--- config.mk ---
export PLATFORM = ihp-sg13g2
export DESIGN_NAME = group_assembler
export DESIGN_NICKNAME = d
export VERILOG_FILES = /design/src/rtl/dsdl2_pkg.sv /design/src/rtl/group_assembler.sv
export SDC_FILE = /design/constraint.sdc
export NUM_CORES = 1
export LEC_CHECK = 0
export BUFFER_PORTS_ARGS = -buffer_cell sg13g2_buf_4
export CORE_UTILIZATION = 43
export CTS_CLUSTER_DIAMETER = 200
export DETAILED_ROUTE_END_ITERATION = 7
export HOLD_SLACK_MARGIN = 0.1
export PLACE_DENSITY = 0.69
export SYNTH_ARGS = -nofsm -noshare
export SYNTH_HDL_FRONTEND = slang
export SYNTH_SLANG_ARGS = --single-unit
--- constraint.sdc ---
create_clock -name clk -period 1.05 [get_ports clk]
set_input_delay 0.105 -clock clk [delete_from_list [all_inputs] [get_ports clk]]
set_output_delay 0.105 -clock clk [all_outputs]
set_load 0.01 [all_outputs]
--- src/rtl/dsdl2_pkg.sv ---
// Shared display/entry constants used by group_assembler and group_selector.
package dsdl2_pkg;

    localparam int unsigned GROUP_W    = 4;
    localparam int unsigned NUM_GROUPS = 4;
    localparam int unsigned VALUE_W    = GROUP_W * NUM_GROUPS;
    localparam int unsigned CNT_W      = $clog2(NUM_GROUPS + 1);
    localparam int unsigned SEL_W      = $clog2(NUM_GROUPS);

    localparam logic [GROUP_W-1:0] BCD_MAX = 4'd9;

endpackage

--- src/rtl/group_assembler.sv ---
// group_assembler: builds a 16-bit display value from 4-bit groups, either
// shifted in calculator-style (newest in group 0) or written to an addressed
// group. Supports backspace, clear and an entry count.
// Optional feature: define GROUP_ASSEMBLER_BCD_CHECK_EN to refuse non-BCD
// nibbles (handshake completes, value unchanged) and raise a sticky error.
module group_assembler
    import dsdl2_pkg::*;
#(
    parameter logic [VALUE_W-1:0] RESET_VALUE = 16'h0000
) (
    input  logic               clk,
    input  logic               reset_n,
    input  logic [GROUP_W-1:0] nibble_in,
    input  logic               nibble_valid,
    output logic               nibble_ready,
    input  logic               wr_direct,
    input  logic [SEL_W-1:0]   wr_sel,
    input  logic               backspace,
    input  logic               clear,
    output logic [VALUE_W-1:0] value,
    output logic [CNT_W-1:0]   digit_count,
    output logic               full,
    output logic               error
);

    logic [VALUE_W-1:0] value_q, value_d;
    logic [CNT_W-1:0]   count_q, count_d;
    logic               full_q;
    logic               xfer;
    logic               xfer_write;
    logic [CNT_W-1:0]   sel_cnt;

    // Shift entry is refused when full; direct writes may overwrite a full value.
    assign nibble_ready = ~clear & ~backspace & (wr_direct | ~full_q);
    assign xfer         = nibble_valid & nibble_ready;
    assign sel_cnt      = CNT_W'(wr_sel) + CNT_W'(1);

`ifdef GROUP_ASSEMBLER_BCD_CHECK_EN
    logic bcd_bad;
    logic error_q;

    assign bcd_bad    = nibble_in > BCD_MAX;
    assign xfer_write = xfer & ~bcd_bad;

    // Sticky error: set by an accepted non-BCD nibble, dropped by clear/reset.
    always_ff @(posedge clk) begin
        if (!reset_n) begin
            error_q <= 1'b0;
        end else if (clear) begin
            error_q <= 1'b0;
        end else if (xfer & bcd_bad) begin
            error_q <= 1'b1;
        end
    end

    assign error = error_q;
`else
    assign xfer_write = xfer;
    assign error      = 1'b0;
`endif

    // Next value/count: clear beats backspace beats transfer.
    always_comb begin
        value_d = value_q;
        count_d = count_q;
        if (clear) begin
            value_d = RESET_VALUE;
            count_d = '0;
        end else if (backspace) begin
            if (count_q != '0) begin
                value_d = {GROUP_W'(0), value_q[VALUE_W-1:GROUP_W]};
                count_d = count_q - CNT_W'(1);
            end
        end else if (xfer_write) begin
            if (wr_direct) begin
                value_d[32'(wr_sel)*GROUP_W +: GROUP_W] = nibble_in;
                if (sel_cnt > count_q) begin
                    count_d = sel_cnt;
                end
            end else begin
                value_d = {value_q[VALUE_W-GROUP_W-1:0], nibble_in};
                count_d = count_q + CNT_W'(1);
            end
        end
    end

    // State registers; full tracks the next count so it is never a cycle late.
    always_ff @(posedge clk) begin
        if (!reset_n) begin
            value_q <= RESET_VALUE;
            count_q <= '0;
            full_q  <= 1'b0;
        end else begin
            value_q <= value_d;
            count_q <= count_d;
            full_q  <= (count_d == CNT_W'(NUM_GROUPS));
        end
    end

    assign value       = value_q;
    assign digit_count = count_q;
    assign full        = full_q;

endmodule
==> impl_metrics.toml, run 1 <==
[synth]
ys.flop_type = "dfrbpq_1"
synth_area_um2 = 2610
ys_top_cells_by_area = "dfrbpq_1 (38%), a21oi_1 (5.9%), nand2b_1 (5.9%)"
synth_largest_area_cell = "dfrbpq_1"
synth_top_area_frac = 0.375
avgSynthCellArea_um2 = 14.0
synth-seq-cells = 20
yosysUniqueCellTypes = 32
syn_inst = 186
ys_seq_area_frac = 0.375
synth_warnings = 1

[global_routing]
grt_pass1_vias = 1421
grt-ovfl-total = 0
grt_pass1_wl_um = 8520
grt_max_degree = 9
grtUsageTotal = 0.0604
antenna_found_initial = 0

[floorplanning]
start_util = 0.447
dieArea_um2 = 12800
tap_cells = 0
ioPinCount = 34
die_h_um = 113
die_w_um = 113
core_um2 = 5840
rows = 20

[clock_tree]
clockBufferDepth = 2
clk_latency_ns = 0.19
cts-root-buf = "buf_4"
cts_sinks = 20
clk_pin_slew_ns = 0.04
postCtsHoldBufs = 0
cts_tree = "done"
htree_levels = 2
numCtsBuffers = 5

[worst_setup_path]
critPathCaptureType = "flip-flop"
worstPathRequired_ns = 1.11
crit_path_max_incr_delay_ns = 0.21
cp.arrival_ns = 1.07
crit_buf_inv = 1
critPathKind = "reg -> reg"
crit_path_cell_trace = "nor2b_2 -> nor3_2 -> buf_1 -> o21ai_1 -> a22oi_1 -> nor2_1"
crit_slowest_cell = "dfrbpq_2"
critPathTopFamily = "compound AO/OA/AOI/OAI gates"
critPathLaunchType = "flip-flop"
critPathMaxFanout = 4

[pwr]
clkPwrFrac = 0.215
internal_power_uw = 1300
comb_power_share = 0.123
switchingPower_uw = 273
finalPower_uw = 1580
power.density_nw_per_um2 = 475
seq_power_share = 0.662
ir_drop_mv = 8.41
p_leak_uw = 0.171
sw_frac_of_total = 0.173

[placed_design]
gp_congestion = 0.458
port_buffers = 32
dp_hpwl_um = 4280

[routing]
drt-total-wl_um = 5370
first_pass_iters = 4
routedWlPerCell_um = 21.2
first_iter_violations = 54
route.vias.total = 1397
routed_via_density = 5.52
drc_errors = 0
drtAntennaViolNets = 0

[sta]
drv_fanout = 0
max_freq_mhz = 992
hold_violations = 0
fin_hold_ws_ns = 0.201
worstMarginPinSlew_ns = 0.207
rsz0062_at_grt = "true"
period_share = 0.961
tns_ns = 0
relSlewSlack = 0.917
final_max_slew_viol_count = 0
skew_ns = 0.00565
min_period_ns = 1.01
finalSetupViolations = 0

[run_status]
status = "finished clean"

[layout]
antenna_cells = 0
area_growth_pct = 27.3
layout.nets = 267
final_cell_mix = "buf_4 (38), tiehi (20), dfrbpq_1 (19), nand2_1 (18), buf_1 (18)"
layout_commonest_cell = "buf_4"
final_util = 0.569
drive_gt1_frac = 0.237

[hold_path]
hold_class = "in -> reg"

[job]
drv_cap = 0
==> tightest hold or removal path: cells and delay by family <==
kind	cells	cell delay [ns]
buffers and inverters	1	0.06
AO/OA/AOI/OAI	3	0.12
AND/OR/NAND/NOR	1	0.07
==> per-stage QoR <==
stage	instance area, µm²	std cells	setup WS, ns
2_1_floorplan	2750	205	0.106
3_3_place_gp	3210	244	0.0495
3_5_place_dp	3210	244	0.0496
4_1_cts	3280	249	0.0242
5_1_grt	3320	253	-0.00888
6_report	3320	253	0.0415
==> final cells by class <==
class | instances | area (µm²)
clock buffers | 5 | 72.6
fillers | 355 | 2520
inverters | 10 | 54.4
multi-input cells | 140 | 1380
flip-flops and latches | 20 | 982
tie cells | 21 | 152
repair buffers | 57 | 679
==> flip-flops by register name, summed over array words and instances, names as in the netlist <==
register,flops
full,1
digit_count,3
value,16
==> logic make-up (layout without fill, tap and decap cells) <==
family          count (synthesis)  in the layout  share of synthesized area
other cells                     2             21                    0.00556
simple gates                   88             88                      0.319
mux                             1              1                    0.00695
flops                          20             20                      0.375
buf+inv                        24             72                     0.0945
compound gates                 51             51                      0.199
==> worst paths after layout <==
| kind | startpoint | end | slack, ns | cells past startpoint |
|---|---|---|---|---|
| max | full$_SDFF_PN0_ | value[13]$_SDFFE_PP0P_ | 0.04 | 6 |
| min | reset_n | digit_count[2]$_SDFF_PN0_ | 0.20 | 5 |
| max reg2reg | full$_SDFF_PN0_ | value[13]$_SDFFE_PP0P_ | 0.04 | 6 |
| min reg2reg | value[8]$_SDFFE_PP0P_ | value[8]$_SDFFE_PP0P_ | 0.32 | 2 |
==> power by group through the flow <==
stage / clock (µW) / combinational, µW / sequential, µW
3_5_place_dp: 0 / 188 / 1060
4_1_cts: 357 / 190 / 1040
6_report: 340 / 194 / 1040
3_3_place_gp: 0 / 188 / 1060
2_1_floorplan: 0 / 130 / 1060
5_1_grt: 387 / 213 / 1040
==> layer usage <==
metal | vias up | global-route usage | wire length [µm]
Metal1 | 765 | - | -
Metal2 | 606 | 0.147 | 2790
Metal3 | 23 | 0.0996 | 2420
Metal4 | 3 | 0 | 146
Metal5 | - | 0 | 6
==> timing repair <==
action / CTS / global route
resized for setup: 0 / 3
endpoints found under the hold margin: 0 / 0
setup buffers: 0 / 4
endpoints found under the setup margin: 0 / 17
==> cells in the mapped netlist (2+ instances only) <==
master and instances:
dfrbpq_1 20, and2_1 9, nand2b_1 17, a21oi_1 17, nor2_1 10, o21ai_1 14, buf_4 5, nor3_2 6
nor2b_1 10, nand2_1 18, a22oi_1 14, buf_1 3, buf_8 3, nor2_2 4, nand3b_1 2, inv_1 10
nor3_1 3, a221oi_1 5, buf_2 3
Power figures use the tool's default switching activity.
==> run 2, diff against run 1 <==
CORE_MARGIN = 20   (was default)
PLACE_DENSITY = 0.68   (was 0.69)
==> impl_metrics.toml, run 2 (synthesis gave the netlist of run 1 again) <==
[job]
drv_cap = 0

[placed_design]
dp_hpwl_um = 4590
gp_congestion = 0.515
pre_cts_slack_ns = -0.0237
port_buffers = 32

[clock_tree]
clk_latency_ns = 0.19
clk_pin_slew_ns = 0.05
clockBufferDepth = 2
numCtsBuffers = 5
cts-root-buf = "buf_4"
postCtsHoldBufs = 0
htree_levels = 2
cts_tree = "done"
cts_sinks = 20

[sta]
max_freq_mhz = 1010
hold_violations = 0
finalSetupViolations = 0
drv_fanout = 0
fin_hold_ws_ns = 0.228
min_period_ns = 0.988
worstMarginPinSlew_ns = 0.238
final_max_slew_viol_count = 0
period_share = 0.941
skew_ns = 0.0101
relSlewSlack = 0.905
tns_ns = 0
postLayoutSetupSlackWorst_ns = 0.0615

[run_status]
status = "finished clean"

[worst_setup_path]
critPathMaxFanout = 8
critPathCaptureType = "flip-flop"
worstPathRequired_ns = 1.13
critPathLaunchType = "flip-flop"
critPathKind = "reg -> reg"
cp.arrival_ns = 1.07

[pwr]
ir_drop_mv = 7.72
power.density_nw_per_um2 = 477
p_leak_uw = 0.152
finalPower_uw = 1590

[global_routing]
antenna_found_initial = 0
grt_max_degree = 9
grtUsageTotal = 0.0563
grt_pass1_vias = 1412
grt_pass1_wl_um = 8830
grt-ovfl-total = 0

[floorplanning]
ioPinCount = 34
start_util = 0.468
dieArea_um2 = 13900
die_h_um = 118
rows = 19
tap_cells = 0
die_w_um = 118
core_um2 = 5580

[layout]
layout.nets = 264
layout_commonest_cell = "buf_4"
seq_area_um2 = 983
largest_reg_flops = 16
drive_gt1_frac = 0.252
antenna_cells = 0
multi_input_area_um2 = 1400
nFillCells = 341
final_util = 0.596
area_growth_pct = 27.5
final_cell_mix = "buf_4 (38), tiehi (20), nand2_1 (18), dfrbpq_1 (18), a21oi_1 (17)"

[routing]
first_pass_iters = 4
routedWlPerCell_um = 22.3
routed-wl-metal3_um = 2340
top_layer_used = "Metal4"
routed_via_density = 5.76
drc_errors = 0
route.vias.total = 1441
drtAntennaViolNets = 0
first_iter_violations = 114
drt-total-wl_um = 5580
wl_metal2_um = 3130
dr_wl_metal4_um = 117

[hold_path]
hold_class = "in -> reg"
-- run 2: changes by cell type in the layout (fill, tap and decap cells not counted), sizes merged --
cell,before,now
buf,62,59
-- run 2: worst paths after layout --
kind | start | end | slack [ns] | cells after the start
worst max-delay path | digit_count[0]$_SDFF_PN0_ | full$_SDFF_PN0_ | 0.06 | 6
worst min-delay path | wr_direct | full$_SDFF_PN0_ | 0.23 | 4
worst max register to register | digit_count[0]$_SDFF_PN0_ | full$_SDFF_PN0_ | 0.06 | 6
worst min register to register | value[9]$_SDFFE_PP0P_ | value[9]$_SDFFE_PP0P_ | 0.32 | 2
-- run 2: metal layers --
layer | track usage | up-vias
Metal1 | - | 759
Metal2 | 0.146 | 650
Metal4 | 0 | 0
Metal5 | 0 | -
Metal3 | 0.0870 | 32
-- run 2: critical path, cell delays in order, from the launching register on --
cell,delay [ns]
dfrbpq_1,0.21
buf_8,0.10
nand2_1,0.09
nor4_2,0.16
mux2_1,0.13
a221oi_1,0.08
and3_1,0.12
-- run 2: timing repair --
action                                  CTS  global route
endpoints found under the setup margin    1            17
setup buffers                             0             2
pin swaps                                 0             5
gates resized for setup                   1            10
-- run 2: per-stage QoR --
stage | cell area (µm²) | std cells
floorplan | 2750 | 205
global placement | 3180 | 243
detailed placement | 3180 | 243
CTS | 3260 | 248
global route | 3330 | 250
finish | 3330 | 250
-- run 2: area by class of cell --
class                   instances  share of cell area
clock buffers                   5              0.0218
inverters                      10              0.0163
multi-input cells             140               0.419
flip-flops and latches         20               0.295
tie cells                      21              0.0458
repair buffers                 54               0.202
-- run 2: where the power goes --
group | total (µW) | switching, µW | internal, µW
registers | 1040 | 5.02 | 1040
logic | 192 | 103 | 89.4
clock network | 352 | 177 | 175
total | 1590 | 285 | 1300
==> run 3, diff against run 2 <==
REMOVE_ABC_BUFFERS = 1   (was default)
==> impl_metrics.toml, run 3 (synthesis gave the netlist of run 1 again) <==
[run_status]
status = "finished clean"

[worst_setup_path]
crit_path_cell_trace = "nor2b_2 -> nor3_2 -> buf_1 -> o21ai_1 -> buf_2 -> a22oi_1 -> nor2_1"
critPathLaunch = "full$_SDFF_PN0_"
critPathLaunchType = "flip-flop"
critPathMaxFanout = 5
worstPathRequired_ns = 1.11
cp-endpoint = "value[12]$_SDFFE_PP0P_"
critPathCaptureType = "flip-flop"
cp.arrival_ns = 1.06
rrSetupSlack_ns = 0.05
timing.rr.start = "full$_SDFF_PN0_"
reg2reg_to = "value[12]$_SDFFE_PP0P_"
critPathKind = "reg -> reg"
rr_worst_depth = 7
crit_slowest_cell = "dfrbpq_2"
crit_path_max_incr_delay_ns = 0.20

[pwr]
switchingPower_uw = 275
internal_power_uw = 1310
p_leak_uw = 0.158
seq_power_share = 0.660
finalPower_uw = 1580
clkPwrFrac = 0.214
ir_drop_mv = 5.36
sw_frac_of_total = 0.174
comb_power_share = 0.125
power.density_nw_per_um2 = 478

[layout]
stdcell_count = 251
layout.nets = 265
antenna_cells = 0
largest_reg_flops = 16
final_area_um2 = 3310
drive_gt1_frac = 0.251
area_growth_pct = 26.8
nFillCells = 326
final_cell_mix = "buf_4 (38), tiehi (20), nand2_1 (18), dfrbpq_1 (18)"
layout_commonest_cell = "buf_4"

[sta]
relSlewSlack = 0.915
worstMarginPinSlew_ns = 0.212
drv_fanout = 0
max_freq_mhz = 1000
rsz0062_at_grt = "true"
min_period_ns = 0.998
skew_ns = 0.00540
final_max_slew_viol_count = 0
hold_violations = 0
period_share = 0.951
finalSetupViolations = 0
postLayoutSetupSlackWorst_ns = 0.0519

[clock_tree]
htree_levels = 2
cts_sinks = 20
numCtsBuffers = 5
clk_pin_slew_ns = 0.04
cts-root-buf = "buf_4"
clockBufferDepth = 2
cts_tree = "done"
clk_latency_ns = 0.19

[floorplanning]
tap_cells = 0
start_util = 0.468
ioPinCount = 34
dieArea_um2 = 13900
rows = 19
die_h_um = 118
core_um2 = 5580
die_w_um = 118

[global_routing]
grt-ovfl-total = 0
antenna_found_initial = 0
grt_max_degree = 9
grt_pass1_wl_um = 9170
grtUsageTotal = 0.0590
grt_pass1_vias = 1431

[placed_design]
dp_hpwl_um = 4840
port_buffers = 32
gp_congestion = 0.513
placedCellCount = 245
pre_cts_slack_ns = -0.0115
placed_area_um2 = 3200

[hold_path]
hold_class = "in -> reg"
hp-start = "reset_n"

[routing]
dr_wl_metal4_um = 201
wl_metal2_um = 3140
route.vias.total = 1497
drt-total-wl_um = 5880
drc_errors = 0
routedWlPerCell_um = 23.4
routed_via_density = 5.96
routed-wl-metal3_um = 2540
first_iter_violations = 91
first_pass_iters = 4
drtAntennaViolNets = 0

[job]
drv_cap = 0
-- run 3: cell count changes in the layout (fill, tap and decap cells not counted) --
cell and delta:
buf_1 -1, nand2b_1 +1, buf_8 -1, nand2b_2 -1, nor4_1 +1, buf_2 +3
nor4_2 -1
-- run 3: final cells by class --
cell class                 count  area [µm²]  share of cell area
sequential                    20         983               0.297
inverter                      10        54.4              0.0164
timing repair buffer          55         668               0.202
clock buffer                   5        72.6              0.0219
tie                           21         152              0.0461
multi-input combinational    140        1380               0.417
-- run 3: repair_timing --
item	4_1_cts	5_1_grt
pin swaps	1	1
gates resized for setup	3	5
setup endpoints to repair	9	13
setup buffers	1	0
hold buffers	0	0
-- run 3: how the worst min path moves through the flow --
stage	end	slack, ns	cells after the start
floorplan	digit_count[2]$_SDFF_PN0_	0.26	3
global placement	value[10]$_SDFFE_PP0P_	0.31	2
detailed placement	value[11]$_SDFFE_PP0P_	0.32	2
CTS	digit_count[1]$_SDFF_PN0_	0.15	3
global route	digit_count[0]$_SDFF_PN0_	0.16	3
finish	digit_count[1]$_SDFF_PN0_	0.16	3
-- run 3: stage by stage --
| stage | hold WS [ns] | setup TNS, ns | utilization |
|---|---|---|---|
| finish | 0.158 | 0 | 0.593 |
| global route | 0.164 | 0 | 0.593 |
| CTS | 0.153 | 0 | 0.590 |
| detailed placement | 0.324 | -0.0174 | 0.574 |
| global placement | 0.310 | 0 | 0.574 |
| floorplan | 0.260 | 0 | - |
-- run 3: power by group through the flow --
stage | sequential (µW) | clock (µW) | combinational, µW
finish | 1040 | 339 | 198
global route | 1040 | 379 | 216
CTS | 1040 | 354 | 195
detailed placement | 1060 | 0 | 192
global placement | 1060 | 0 | 189
floorplan | 1060 | 0 | 96.6
-- run 3: layer usage --
layer,GRT usage,part of all wire
Metal5,0,0
Metal2,0.157,0.53
Metal4,0,0.034
Metal3,0.0875,0.43
-- run 3: critical path: cells and delay by family, from the launching register on --
kind / cells / cell delay [ns]
simple gates: 3 / 0.27
compound gates: 2 / 0.16
flops: 1 / 0.20
buf+inv: 2 / 0.25
